$ cat config.mk
export PLATFORM = asap7
export DESIGN_NAME = controlador_barrido_display
export DESIGN_NICKNAME = d
export VERILOG_FILES = /design/src/rtl/controlador_barrido_display.sv
export SDC_FILE = /design/constraint.sdc
export NUM_CORES = 1
export LEC_CHECK = 0
export BUFFER_PORTS_ARGS = -buffer_cell BUFx2_ASAP7_75t_R
export CAP_MARGIN = 20
export CORE_UTILIZATION = 45
export CORNER = BC
export CTS_BUF_LIST = BUFx2_ASAP7_75t_R BUFx4_ASAP7_75t_R BUFx8_ASAP7_75t_R
export DETAILED_ROUTE_END_ITERATION = 16
export GPL_ROUTABILITY_DRIVEN = 1
export HOLD_SLACK_MARGIN = 3.0
export PLACE_DENSITY = 0.67
export SYNTH_ARGS = -nofsm -noshare
export SYNTH_HDL_FRONTEND = slang
export SYNTH_SLANG_ARGS = --single-unit
$ cat constraint.sdc
# times in ps, capacitances in fF
create_clock -name clock -period 230 [get_ports clock]
set_clock_uncertainty 20 [all_clocks]
set_input_delay 23 -clock clock [delete_from_list [all_inputs] [get_ports clock]]
set_output_delay 23 -clock clock [all_outputs]
set_load 2 [all_outputs]
$ cat src/rtl/controlador_barrido_display.sv
// Four-digit multiplexed 7-segment scan controller with a background binary-to-BCD
// (double-dabble) converter that refreshes the shown value once per scan frame.
module controlador_barrido_display #(
    parameter int DIV_REFRESCO = 100000,
    parameter bit BLANK_CEROS  = 1'b1
) (
    input  logic       clock,
    input  logic       reset_n,
    input  logic       control,
    input  logic [7:0] frecuencia,
    input  logic [9:0] corriente,
    output logic [3:0] selec_digito,
    output logic [3:0] digito,
    output logic       ocupado
);

    localparam int CW = $clog2(DIV_REFRESCO);

    typedef enum logic [1:0] {REPOSO, CAPTURA, CONVIERTE, CARGA} estado_t;

    logic [CW-1:0]   contador;
    logic [1:0]      indice;
    logic            fin_slot;
    logic            vuelta;

    estado_t         estado, estado_sig;
    logic [3:0]      iteracion;
    logic [9:0]      desplaza;
    logic [15:0]     bcd, bcd_ajustado;
    logic [3:0][3:0] pantalla, pantalla_nueva;
    logic            captura_en, convierte_en, carga_en;

    assign fin_slot = (contador == CW'(DIV_REFRESCO - 1));
    assign vuelta   = fin_slot && (indice == 2'd3);

    // NOTE: sequential state uses non-blocking assignments so every register samples pre-edge values.
    always_ff @(posedge clock or negedge reset_n) begin
        if (!reset_n) begin
            contador <= '0;
            indice   <= 2'd0;
        end else if (fin_slot) begin
            contador <= '0;
            indice   <= indice + 2'd1;
        end else begin
            contador <= contador + 1'b1;
        end
    end

    // Outputs lag the counter by one cycle, so the edge after reset release emits slot 0's guard.
    always_ff @(posedge clock or negedge reset_n) begin
        if (!reset_n) begin
            selec_digito <= 4'b1111;
            digito       <= 4'hF;
        end else if (contador == '0) begin
            selec_digito <= 4'b1111;
            digito       <= pantalla[indice];
        end else begin
            selec_digito <= ~(4'b0001 << indice);
        end
    end

    always_ff @(posedge clock or negedge reset_n) begin
        if (!reset_n) estado <= REPOSO;
        else          estado <= estado_sig;
    end

    // NOTE: every always_comb output gets a default first, so no path can infer a latch.
    always_comb begin
        estado_sig = estado;
        case (estado)
            REPOSO:    if (vuelta) estado_sig = CAPTURA;
            CAPTURA:   estado_sig = CONVIERTE;
            CONVIERTE: if (iteracion == 4'd9) estado_sig = CARGA;
            CARGA:     estado_sig = REPOSO;
            default:   estado_sig = REPOSO;
        endcase
    end

    always_comb begin
        ocupado      = (estado != REPOSO);
        captura_en   = (estado == CAPTURA);
        convierte_en = (estado == CONVIERTE);
        carga_en     = (estado == CARGA);
    end

    always_comb begin
        bcd_ajustado = bcd;
        for (int n = 0; n < 4; n++) begin
            if (bcd[4*n +: 4] >= 4'd5) bcd_ajustado[4*n +: 4] = bcd[4*n +: 4] + 4'd3;
        end
    end

    // Blanking cascades from millares down; unidades always shows its digit.
    always_comb begin
        pantalla_nueva = bcd;
        if (BLANK_CEROS) begin
            if (bcd[15:12] == 4'd0) begin
                pantalla_nueva[3] = 4'hF;
                if (bcd[11:8] == 4'd0) begin
                    pantalla_nueva[2] = 4'hF;
                    if (bcd[7:4] == 4'd0) pantalla_nueva[1] = 4'hF;
                end
            end
        end
    end

    // NOTE: the small display register is reset explicitly so the first frame shows "0", not garbage.
    always_ff @(posedge clock or negedge reset_n) begin
        if (!reset_n) begin
            desplaza  <= '0;
            bcd       <= '0;
            iteracion <= 4'd0;
            pantalla  <= {4'hF, 4'hF, 4'hF, 4'h0};
        end else begin
            if (captura_en) begin
                desplaza  <= control ? {2'b00, frecuencia} : corriente;
                bcd       <= '0;
                iteracion <= 4'd0;
            end
            if (convierte_en) begin
                {bcd, desplaza} <= {bcd_ajustado, desplaza} << 1;
                iteracion       <= iteracion + 4'd1;
            end
            if (carga_en) pantalla <= pantalla_nueva;
        end
    end

endmodule

==> impl_metrics.prom, run 1 <==
# TYPE chip_impl_metric gauge
chip_impl_info{name="crit-reg2reg-capture",value="contador[14]"} 1
chip_impl_metric{name="critical_path_required",unit="ps"} 244
chip_impl_metric{name="ys_warn_count",unit=""} 1
chip_impl_metric{name="timing.reg2reg.setup_slack",unit="ps"} 20
chip_impl_metric{name="final_layout_fill_cell_count",unit=""} 707
chip_impl_metric{name="r2r.worst_path.cells",unit=""} 4
chip_impl_metric{name="postRouteAntennaNets",unit=""} 0
chip_impl_info{name="timing.critical_path.to",value="contador[14]"} 1
chip_impl_metric{name="drt_drc_violations_left",unit=""} 0
chip_impl_info{name="timing_worst_setup_path_type",value="reg2reg"} 1
chip_impl_metric{name="grt_pass1_wl",unit="mm"} 1.831
chip_impl_metric{name="avgRoutedWirePerCell",unit="um"} 1.700
chip_impl_metric{name="gp_congestion",unit=""} 0.5527
chip_impl_metric{name="finalWorstPathRequiredPeriod",unit="ps"} 210.0
chip_impl_metric{name="synthesis.area",unit="sq um"} 61.11
chip_impl_metric{name="postSynthCellCount",unit=""} 428
chip_impl_metric{name="final.period_utilization",unit=""} 0.9132
chip_impl_metric{name="synthToLayoutAreaGrowth",unit="%"} 18.87
chip_impl_metric{name="worst_max_slew_pin_slew",unit="ps"} 102.1
chip_impl_info{name="worst_path_max_delay_cell",value="DFFASRHQNx1_ASAP7_75t_R"} 1
chip_impl_info{name="critical_path.startpoint",value="contador[4]"} 1
chip_impl_metric{name="htree_levels",unit=""} 3
chip_impl_metric{name="finalHoldViolCount",unit=""} 0
chip_impl_metric{name="totalWireLength",unit="mm"} 1.107
chip_impl_metric{name="post_place_setup_slack",unit="ps"} 21.01
chip_impl_info{name="min-delay-path-class",value="in2reg"} 1
chip_impl_info{name="synth_top_flop_cell",value="DFFASRHQNx1_ASAP7_75t_R"} 1
chip_impl_info{name="endpoint_kind",value="flip-flop"} 1
chip_impl_metric{name="max_slew_margin",unit=""} 0.6810
chip_impl_metric{name="floorplan.die.width",unit="um"} 13.65
chip_impl_info{name="cts_tree",value="done"} 1
chip_impl_metric{name="grt-ovfl-total",unit=""} 0
chip_impl_info{name="crit_path_start_kind",value="flip-flop"} 1
chip_impl_metric{name="vias_per_cell",unit=""} 6.767
chip_impl_metric{name="yosys.cell_types.count",unit=""} 34
chip_impl_metric{name="first_global_vias",unit=""} 3948
chip_impl_metric{name="crit_path_max_fanout",unit=""} 3
chip_impl_metric{name="power.ir.vdd_worst",unit="uV"} 3504
chip_impl_metric{name="post-cts-setup-buffer-count",unit=""} 0
chip_impl_metric{name="max_freq",unit="MHz"} 4761
chip_impl_metric{name="power.density_cell_area",unit="mW/mm^2"} 9362
chip_impl_metric{name="port-buffer-count",unit=""} 29
chip_impl_metric{name="area_of_the_die",unit="sq um"} 186.4
chip_impl_metric{name="grt_usage",unit=""} 0.07761
chip_impl_metric{name="drive_above_1_share",unit=""} 0.2910
chip_impl_metric{name="ys_seq_area_frac",unit=""} 0.4653
chip_impl_metric{name="insertion_delay",unit="ps"} 47
chip_impl_info{name="grt_setup_unrepaired",value="no"} 1
chip_impl_metric{name="hold_depth",unit=""} 6
chip_impl_metric{name="path_buf_inv",unit=""} 0
chip_impl_metric{name="static-leakage-power",unit="nW"} 38.37
chip_impl_metric{name="max_cap_check_violation_count",unit=""} 0
chip_impl_metric{name="initial_core_util",unit=""} 0.4641
chip_impl_metric{name="drt_iter0_markers",unit=""} 131
chip_impl_metric{name="post-route-worst-setup-slack",unit="ps"} 19.98
chip_impl_metric{name="insertedDiodeCount",unit=""} 0
chip_impl_metric{name="clk_pin_slew_worst_paths",unit="ps"} 18
chip_impl_metric{name="timing.critical_path.slowest_cell_delay",unit="ps"} 48
chip_impl_metric{name="whs",unit="ps"} 5.546
chip_impl_metric{name="design_power_total",unit="W"} 0.0006800
chip_impl_metric{name="worstSetupPathDepth",unit=""} 4
chip_impl_metric{name="synth.ff_latch_count",unit=""} 75
chip_impl_metric{name="pin_count_of_the_biggest_net_entering_global_routing",unit=""} 34
chip_impl_metric{name="vias_post_dr",unit=""} 4405
chip_impl_metric{name="cts_made_buffers",unit=""} 9
chip_impl_info{name="outcome",value="complete, no violations"} 1
chip_impl_metric{name="coreArea",unit="sq um"} 131.7
chip_impl_info{name="critPathTopFamily",value="simple AND/OR/NAND/NOR gates"} 1
chip_impl_info{name="critical_path.cell_chain",value="OR5x1 > OR4x2 > OR3x2 > XOR2x2"} 1
chip_impl_metric{name="report.final.setup_viol",unit=""} 0
chip_impl_metric{name="fp-row-count",unit=""} 42
chip_impl_info{name="clockRootBuffer",value="BUFx4_ASAP7_75t_R"} 1
chip_impl_metric{name="avgSynthCellArea",unit="sq um"} 0.1428
chip_impl_metric{name="total_number_of_clock_tree_sinks",unit=""} 75
chip_impl_metric{name="layout_nets",unit=""} 584
chip_impl_metric{name="share_of_synthesized_registers_carrying_an_async_set_or_reset",unit=""} 1.000
chip_impl_metric{name="detailedPlacementHpwl",unit="um"} 776.2
chip_impl_metric{name="postLayoutCoreUtil",unit=""} 0.5517
chip_impl_info{name="crit-reg2reg-launch",value="contador[4]"} 1
chip_impl_metric{name="fin_setup_tns",unit="ps"} 0
chip_impl_metric{name="boundaryPins",unit=""} 30
chip_impl_metric{name="data_arrival_time_of_the_worst_path",unit="ps"} 224
chip_impl_metric{name="detailedRoute.firstPassIterationCount",unit=""} 4
chip_impl_metric{name="drv_slew",unit=""} 0
chip_impl_metric{name="chipHeight",unit="um"} 13.65
chip_impl_metric{name="cts_max_path_buffers",unit=""} 2
==> repair_timing <==
item,CTS,global route
hold buffers,30,0
setup endpoints to repair,0,0
resized for setup,0,0
endpoints found under the hold margin,39,0
==> cells by family after synthesis <==
family,after synthesis,synth area share
other,1,0.0007158
XOR/XNOR,14,0.03675
buffers and inverters,82,0.07421
AO/OA/AOI/OAI,125,0.2243
AND/OR/NAND/NOR,131,0.1988
flip-flops,75,0.4653
==> metal layers <==
metal / track usage / vias to the layer above / routed length (um)
M1: - / 1682 / -
M2: 0.1764 / 2478 / 424
M3: 0.1553 / 226 / 560
M4: 0.02405 / 19 / 100
M5: 0.02468 / 0 / 21
M6: 0 / 0 / 0
M7: 0 / - / 0
==> flip-flops by register name (all words and copies together) (netlist names) <==
register and flops:
contador 17, bcd 16, pantalla 16, desplaza 10, digito 4, iteracion 4, selec_digito 4, estado 2
indice 2
==> through the flow <==
| step | area (sq um) | std cells |
|---|---|---|
| after floorplan | 64.34 | 502 |
| after global placement | 68.60 | 606 |
| after detailed placement | 68.60 | 606 |
| after CTS | 72.64 | 651 |
| after global routing | 72.64 | 651 |
| final | 72.64 | 651 |
==> power by group <==
part	switching [W]	internal, W	total (W)	leakage (nW)
Sequential	0	0.000276	0.000276	7.64
Combinational	0.0000296	0.0000215	0.0000511	29.3
Clock	0.000161	0.000192	0.000353	1.48
Total	0.000191	0.000489	0.000680	38.4
==> cell type report <==
type / instances / area, sq um / share of cell area
Clock inverter: 1 / 0.05832 / 0.0008029
Inverter: 52 / 2.274 / 0.03131
Clock buffer: 14 / 1.793 / 0.02469
Sequential cell: 75 / 28.43 / 0.3914
Timing Repair Buffer: 80 / 6.255 / 0.08611
Tie cell: 75 / 3.281 / 0.04516
Tap cell: 84 / 2.449 / 0.03372
Multi-Input combinational cell: 270 / 28.10 / 0.3868
==> worst min-delay path: cells and delay by family <==
kind / cells / cell delay, ps
AO/OA/AOI/OAI: 3 / 28
buffers and inverters: 3 / 35
==> how the worst min path moves through the flow <==
| stage | from | to |
|---|---|---|
| after CTS | corriente[9] | desplaza[9] |
| final | corriente[9] | desplaza[9] |
| after global placement | pantalla[15] | pantalla[15] |
| after floorplan | reset_n | digito[0] |
| after detailed placement | pantalla[15] | pantalla[15] |
| after global routing | corriente[9] | desplaza[9] |
==> cells in the final DEF (no fill, tap or decap), types with 9 or more instances in the layout <==
master and n:
BUFx2_ASAP7_75t_R 59, INVx1_ASAP7_75t_R 52, DFFASRHQNx1_ASAP7_75t_R 75, AOI22x1_ASAP7_75t_R 9
AND3x1_ASAP7_75t_R 20, BUFx4_ASAP7_75t_R 9, NAND2x1_ASAP7_75t_R 30, AND4x1_ASAP7_75t_R 13
NOR2x1_ASAP7_75t_R 17, TIEHIx1_ASAP7_75t_R 75, OR3x1_ASAP7_75t_R 15, AO221x1_ASAP7_75t_R 13
OA21x2_ASAP7_75t_R 19, BUFx3_ASAP7_75t_R 19, AND2x2_ASAP7_75t_R 15, AO21x1_ASAP7_75t_R 53
==> cell usage after synthesis (5+ instances only) <==
cell / n / area share
AND2x2_ASAP7_75t_R: 15 / 0.021
AND3x1_ASAP7_75t_R: 20 / 0.029
AND4x1_ASAP7_75t_R: 13 / 0.022
AO21x1_ASAP7_75t_R: 53 / 0.076
AO221x1_ASAP7_75t_R: 13 / 0.031
AO22x1_ASAP7_75t_R: 8 / 0.017
AO32x1_ASAP7_75t_R: 5 / 0.0095
AOI22x1_ASAP7_75t_R: 9 / 0.021
BUFx2_ASAP7_75t_R: 29 / 0.035
DFFASRHQNx1_ASAP7_75t_R: 75 / 0.47
INVx1_ASAP7_75t_R: 52 / 0.037
NAND2x1_ASAP7_75t_R: 30 / 0.043
NOR2x1_ASAP7_75t_R: 17 / 0.024
OA211x2_ASAP7_75t_R: 7 / 0.013
OA21x2_ASAP7_75t_R: 19 / 0.032
OAI21x1_ASAP7_75t_R: 5 / 0.0095
OR2x2_ASAP7_75t_R: 5 / 0.0072
OR3x1_ASAP7_75t_R: 15 / 0.021
XNOR2x2_ASAP7_75t_R: 7 / 0.018
XOR2x2_ASAP7_75t_R: 7 / 0.018
(Power assumes the default switching activity.)
==> inputs of run 2 (changes only) <==
- SETUP_SLACK_MARGIN: unset -> 40.0
==> impl_metrics.prom, run 2 (synthesis gave the netlist of run 1 again) <==
# TYPE chip_impl_metric gauge
chip_impl_metric{name="area_of_the_die",unit="sq um"} 186.4
chip_impl_info{name="worst_hold_startpoint",value="corriente[0]"} 1
chip_impl_metric{name="htree_levels",unit=""} 3
chip_impl_metric{name="power.density_cell_area",unit="mW/mm^2"} 8536
chip_impl_info{name="clockRootBuffer",value="BUFx4_ASAP7_75t_R"} 1
chip_impl_metric{name="insertion_delay",unit="ps"} 48
chip_impl_metric{name="cts_made_buffers",unit=""} 9
chip_impl_metric{name="boundaryPins",unit=""} 30
chip_impl_metric{name="fin_setup_tns",unit="ps"} 0
chip_impl_info{name="timing_worst_setup_path_type",value="reg2reg"} 1
chip_impl_metric{name="r2r.worst_path.cells",unit=""} 5
chip_impl_metric{name="power.ir.vdd_worst",unit="uV"} 2799
chip_impl_info{name="critical_path.startpoint",value="contador[3]"} 1
chip_impl_metric{name="synthToLayoutAreaGrowth",unit="%"} 24.81
chip_impl_metric{name="gp_congestion",unit=""} 0.5481
chip_impl_metric{name="drt_iter0_markers",unit=""} 96
chip_impl_metric{name="grt_usage",unit=""} 0.08142
chip_impl_metric{name="final.period_utilization",unit=""} 0.8843
chip_impl_metric{name="grt-ovfl-total",unit=""} 0
chip_impl_info{name="regMostFlops",value="contador"} 1
chip_impl_metric{name="chipHeight",unit="um"} 13.65
chip_impl_metric{name="postRouteAntennaNets",unit=""} 0
chip_impl_metric{name="largest_register_ff_count",unit=""} 17
chip_impl_metric{name="first_global_vias",unit=""} 4095
chip_impl_metric{name="detailedRoute.firstPassIterationCount",unit=""} 4
chip_impl_metric{name="drt_drc_violations_left",unit=""} 0
chip_impl_metric{name="static-leakage-power",unit="nW"} 44.75
chip_impl_info{name="endpoint_kind",value="flip-flop"} 1
chip_impl_info{name="largest_registers",value="contador: 17 flops, bcd: 16 flops, pantalla: 16 flops"} 1
chip_impl_info{name="cts_tree",value="done"} 1
chip_impl_metric{name="finalHoldViolCount",unit=""} 0
chip_impl_metric{name="m3_routed_wirelength",unit="um"} 639
chip_impl_metric{name="port-buffer-count",unit=""} 29
chip_impl_info{name="timing.critical_path.to",value="contador[7]"} 1
chip_impl_metric{name="final-instance-count-excl-fill",unit=""} 687
chip_impl_info{name="crit-reg2reg-capture",value="contador[7]"} 1
chip_impl_metric{name="vias_per_cell",unit=""} 6.675
chip_impl_metric{name="final_layout_fill_cell_count",unit=""} 693
chip_impl_metric{name="data_arrival_time_of_the_worst_path",unit="ps"} 218
chip_impl_metric{name="vias_post_dr",unit=""} 4586
chip_impl_metric{name="totalWireLength",unit="mm"} 1.205
chip_impl_metric{name="max_cap_check_violation_count",unit=""} 0
chip_impl_info{name="outcome",value="complete, no violations"} 1
chip_impl_metric{name="drive_above_1_share",unit=""} 0.3400
chip_impl_metric{name="post-route-worst-setup-slack",unit="ps"} 26.61
chip_impl_info{name="grt_setup_unrepaired",value="yes"} 1
chip_impl_metric{name="max_slew_margin",unit=""} 0.7141
chip_impl_info{name="min-delay-path-class",value="in2reg"} 1
chip_impl_metric{name="coreArea",unit="sq um"} 131.7
chip_impl_metric{name="m4_layer_wire_length_in_the_routed_design",unit="um"} 96
chip_impl_metric{name="design_power_total",unit="W"} 0.0006510
chip_impl_metric{name="report.final.setup_viol",unit=""} 0
chip_impl_metric{name="worst_max_slew_pin_slew",unit="ps"} 91.47
chip_impl_metric{name="max_freq",unit="MHz"} 4917
chip_impl_metric{name="finalWorstPathRequiredPeriod",unit="ps"} 203.4
chip_impl_metric{name="placedCellCount",unit=""} 604
chip_impl_metric{name="detailedPlacementHpwl",unit="um"} 762.4
chip_impl_metric{name="cts_max_path_buffers",unit=""} 2
chip_impl_info{name="layout_common_cells",value="75 x DFFASRHQNx1_ASAP7_75t_R, 75 x TIEHIx1_ASAP7_75t_R, 61 x BUFx2_ASAP7_75t_R"} 1
chip_impl_metric{name="clk_pin_slew_worst_paths",unit="ps"} 18
chip_impl_info{name="crit_path_start_kind",value="flip-flop"} 1
chip_impl_metric{name="total_number_of_clock_tree_sinks",unit=""} 75
chip_impl_metric{name="initial_core_util",unit=""} 0.4641
chip_impl_metric{name="avgRoutedWirePerCell",unit="um"} 1.754
chip_impl_info{name="dr.max_layer_used",value="M5"} 1
chip_impl_metric{name="post_place_setup_slack",unit="ps"} 22.22
chip_impl_metric{name="grt_pass1_wl",unit="mm"} 1.911
chip_impl_metric{name="pin_count_of_the_biggest_net_entering_global_routing",unit=""} 57
chip_impl_metric{name="layout_nets",unit=""} 619
chip_impl_metric{name="drv_slew",unit=""} 0
chip_impl_metric{name="insertedDiodeCount",unit=""} 0
chip_impl_metric{name="postLayoutCoreUtil",unit=""} 0.5793
chip_impl_metric{name="fp-row-count",unit=""} 42
chip_impl_metric{name="floorplan.die.width",unit="um"} 13.65
chip_impl_metric{name="crit_path_max_fanout",unit=""} 7
chip_impl_info{name="crit-reg2reg-launch",value="contador[3]"} 1
chip_impl_metric{name="timing.reg2reg.setup_slack",unit="ps"} 27
chip_impl_metric{name="routedLengthm2",unit="um"} 452
chip_impl_metric{name="critical_path_required",unit="ps"} 245
[run 2: timing repair]
action                                  in CTS  in global routing
pin swaps                                   13                 13
hold endpoints to repair                    85                  1
hold buffers                                30                  1
endpoints found under the setup margin      29                 47
setup buffers                               11                 22
resized for setup                            5                  8
cloned                                       1                  2
[run 2: worst min-delay path by stage]
| stage | slack (ps) | depth (start not counted) | endpoint |
|---|---|---|---|
| final | 5 | 5 | desplaza[0] |
| after global routing | 3 | 5 | desplaza[0] |
| after CTS | 4 | 5 | desplaza[0] |
| after detailed placement | 20 | 1 | pantalla[15] |
| after global placement | 20 | 1 | pantalla[15] |
| after floorplan | -23 | 0 | digito[0] |
[run 2: through the flow]
stage	hold WS, ps	area (sq um)
after floorplan	-22.79	64.37
after global placement	19.66	68.56
after detailed placement	20.04	68.56
after CTS	3.618	73.64
after global routing	3.330	76.27
final	4.851	76.27
[run 2: power by group]
part | switching (W) | internal, W | total (W)
Combinational | 0.0000297 | 0.0000216 | 0.0000514
Clock | 0.000178 | 0.000146 | 0.000324
Sequential | 0 | 0.000276 | 0.000276
Total | 0.000208 | 0.000443 | 0.000651
[run 2: metal layers]
layer  track usage  vias up
M1               -     1753
M2          0.1783     2596
M3          0.1703      221
M4         0.02668       16
M5         0.02194        0
M6               0        0
M7               0        -
[run 2: critical path, stage by stage (launching register included)]
cell                     delay (ps)
DFFASRHQNx1_ASAP7_75t_R          44
OR5x1_ASAP7_75t_R                41
BUFx3_ASAP7_75t_R                22
OR3x4_ASAP7_75t_R                36
NAND2x1_ASAP7_75t_R               9
AND3x1_ASAP7_75t_R               19
[run 2: cell type report]
type                    instances  area [sq um]  share of cell area
clock inverters                 4        0.2916            0.003823
well taps                      84         2.449             0.03212
tie cells                      75         3.281             0.04301
flip-flops and latches         75         28.43              0.3728
inverters                      52         2.289             0.03001
repair buffers                115         9.812              0.1287
clock buffers                  12         1.341             0.01759
multi-input cells             270         28.37              0.3720
==> inputs of run 3 (changes only) <==
- CORE_ASPECT_RATIO: unset -> 1.75
==> impl_metrics.prom, run 3 (synthesis gave the netlist of run 1 again) <==
# TYPE chip_impl_metric gauge
chip_impl_info{name="clockRootBuffer",value="BUFx4_ASAP7_75t_R"} 1
chip_impl_info{name="cts_tree",value="done"} 1
chip_impl_metric{name="pin_count_of_the_biggest_net_entering_global_routing",unit=""} 38
chip_impl_metric{name="r2r.worst_path.cells",unit=""} 4
chip_impl_metric{name="timing.critical_path.slowest_cell_delay",unit="ps"} 44
chip_impl_metric{name="cts_max_path_buffers",unit=""} 2
chip_impl_info{name="crit-reg2reg-capture",value="contador[14]"} 1
chip_impl_metric{name="post-route-worst-setup-slack",unit="ps"} 23.64
chip_impl_metric{name="area_of_the_die",unit="sq um"} 188.2
chip_impl_info{name="largest_registers",value="contador: 17 flops, bcd: 16 flops, pantalla: 16 flops"} 1
chip_impl_metric{name="coreArea",unit="sq um"} 132.3
chip_impl_info{name="regMostFlops",value="contador"} 1
chip_impl_metric{name="detailedRoute.firstPassIterationCount",unit=""} 4
chip_impl_metric{name="power.density_cell_area",unit="mW/mm^2"} 8423
chip_impl_info{name="critical_path.cell_chain",value="OR5x1 > OR4x2 > OR3x2 > XOR2x2"} 1
chip_impl_metric{name="power.ir.vdd_worst",unit="uV"} 2903
chip_impl_metric{name="fin_setup_tns",unit="ps"} 0
chip_impl_metric{name="avgRoutedWirePerCell",unit="um"} 1.703
chip_impl_metric{name="total_number_of_clock_tree_sinks",unit=""} 75
chip_impl_metric{name="grt-ovfl-total",unit=""} 0
chip_impl_metric{name="finalHoldViolCount",unit=""} 0
chip_impl_metric{name="drv_slew",unit=""} 0
chip_impl_metric{name="design_power_total",unit="W"} 0.0006459
chip_impl_metric{name="boundaryPins",unit=""} 30
chip_impl_metric{name="max_freq",unit="MHz"} 4846
chip_impl_info{name="endpoint_kind",value="flip-flop"} 1
chip_impl_metric{name="final-instance-count-excl-fill",unit=""} 707
chip_impl_info{name="crit-reg2reg-launch",value="contador[2]"} 1
chip_impl_metric{name="placedCellCount",unit=""} 633
chip_impl_metric{name="max_slew_margin",unit=""} 0.6348
chip_impl_info{name="worst_hold_path.endpoint",value="desplaza[7]"} 1
chip_impl_metric{name="largest_register_ff_count",unit=""} 17
chip_impl_metric{name="floorplan.die.width",unit="um"} 10.81
chip_impl_metric{name="routedLengthm2",unit="um"} 382
chip_impl_info{name="worst_hold_startpoint",value="frecuencia[7]"} 1
chip_impl_metric{name="insertion_delay",unit="ps"} 48
chip_impl_info{name="grt_setup_unrepaired",value="yes"} 1
chip_impl_metric{name="grt_pass1_wl",unit="mm"} 1.993
chip_impl_metric{name="critical_path_required",unit="ps"} 244
chip_impl_metric{name="chipHeight",unit="um"} 17.41
chip_impl_info{name="worst_path_max_delay_cell",value="DFFASRHQNx1_ASAP7_75t_R"} 1
chip_impl_info{name="crit_path_start_kind",value="flip-flop"} 1
chip_impl_metric{name="totalWireLength",unit="mm"} 1.204
chip_impl_metric{name="fp-row-count",unit=""} 56
chip_impl_metric{name="postLayoutCoreUtil",unit=""} 0.5798
chip_impl_metric{name="m3_routed_wirelength",unit="um"} 718
chip_impl_metric{name="hold_depth",unit=""} 5
chip_impl_metric{name="vias_per_cell",unit=""} 6.416
chip_impl_metric{name="post_place_setup_slack",unit="ps"} 13.80
chip_impl_metric{name="report.final.setup_viol",unit=""} 0
chip_impl_metric{name="cts_made_buffers",unit=""} 9
chip_impl_metric{name="grt_usage",unit=""} 0.08280
chip_impl_info{name="dr.max_layer_used",value="M5"} 1
chip_impl_info{name="min-delay-path-class",value="in2reg"} 1
chip_impl_metric{name="drt_iter0_markers",unit=""} 103
chip_impl_info{name="outcome",value="complete, no violations"} 1
chip_impl_metric{name="data_arrival_time_of_the_worst_path",unit="ps"} 221
chip_impl_metric{name="layout_nets",unit=""} 611
chip_impl_metric{name="clk_pin_slew_worst_paths",unit="ps"} 19
chip_impl_metric{name="htree_levels",unit=""} 3
chip_impl_metric{name="initial_core_util",unit=""} 0.4620
chip_impl_metric{name="m4_layer_wire_length_in_the_routed_design",unit="um"} 84
chip_impl_metric{name="timing.reg2reg.setup_slack",unit="ps"} 24
chip_impl_metric{name="detailedPlacementHpwl",unit="um"} 802.2
chip_impl_info{name="layout_common_cells",value="75 x DFFASRHQNx1_ASAP7_75t_R, 75 x TIEHIx1_ASAP7_75t_R, 62 x BUFx2_ASAP7_75t_R"} 1
chip_impl_metric{name="postRouteAntennaNets",unit=""} 0
chip_impl_metric{name="insertedDiodeCount",unit=""} 0
chip_impl_metric{name="drt_drc_violations_left",unit=""} 0
chip_impl_metric{name="finalWorstPathRequiredPeriod",unit="ps"} 206.4
chip_impl_metric{name="gp_congestion",unit=""} 0.5362
chip_impl_metric{name="static-leakage-power",unit="nW"} 43.90
chip_impl_metric{name="final.period_utilization",unit=""} 0.8972
chip_impl_metric{name="worst_max_slew_pin_slew",unit="ps"} 116.9
chip_impl_metric{name="synthToLayoutAreaGrowth",unit="%"} 25.51
chip_impl_metric{name="port-buffer-count",unit=""} 29
chip_impl_metric{name="crit_path_max_fanout",unit=""} 4
chip_impl_metric{name="max_cap_check_violation_count",unit=""} 0
chip_impl_metric{name="vias_post_dr",unit=""} 4536
chip_impl_metric{name="first_global_vias",unit=""} 4408
chip_impl_info{name="timing_worst_setup_path_type",value="reg2reg"} 1
chip_impl_metric{name="drive_above_1_share",unit=""} 0.3311
[run 3: how the worst max path moves through the flow]
stage,from,to,slack (ps),cells past startpoint
3_5_place_dp,contador[4],contador[14],14,4
5_1_grt,contador[2],contador[14],21,4
6_report,contador[2],contador[14],24,4
2_1_floorplan,contador[0],contador[14],5,5
3_3_place_gp,contador[4],contador[14],16,4
4_1_cts,contador[2],contador[14],24,4
[run 3: power breakdown]
group	internal (W)	switching, W
Sequential	0.000275	0
Clock	0.000132	0.000186
Combinational	0.0000223	0.0000299
Total	0.000430	0.000216
[run 3: routing by layer]
layer | track usage | vias up
M1 | - | 1736
M2 | 0.1577 | 2553
M3 | 0.1975 | 225
M4 | 0.02146 | 22
M5 | 0.02022 | 0
M6 | 0 | 0
M7 | 0 | -
[run 3: cell type report]
class                      count  area, sq um
timing repair buffer         106        9.142
clock inverter                 5       0.4374
multi-input combinational    271        28.66
tie                           75        3.281
inverter                      52        2.304
fill                         695        55.58
clock buffer                  11        1.166
tap                          112        3.266
sequential                    75        28.43
[run 3: critical path: cells and delay by family (launching register included)]
kind          cells  cell delay [ps]
flops             1               44
xor+xnor          1               24
simple gates      3              103
[run 3: timing repair]
item,4_1_cts,5_1_grt
setup endpoints to repair,43,44
resized for setup,11,11
pin swaps,10,15
cloned,2,1
hold buffers,33,0
setup buffers,15,7
hold endpoints to repair,85,0
[run 3: per-stage QoR]
stage	instance area (sq um)	hold WS, ps
finish	76.69	5.570
global route	76.69	4.557
detailed placement	69.40	20.14
floorplan	64.37	-22.79
CTS	75.41	3.834
global placement	69.40	19.84
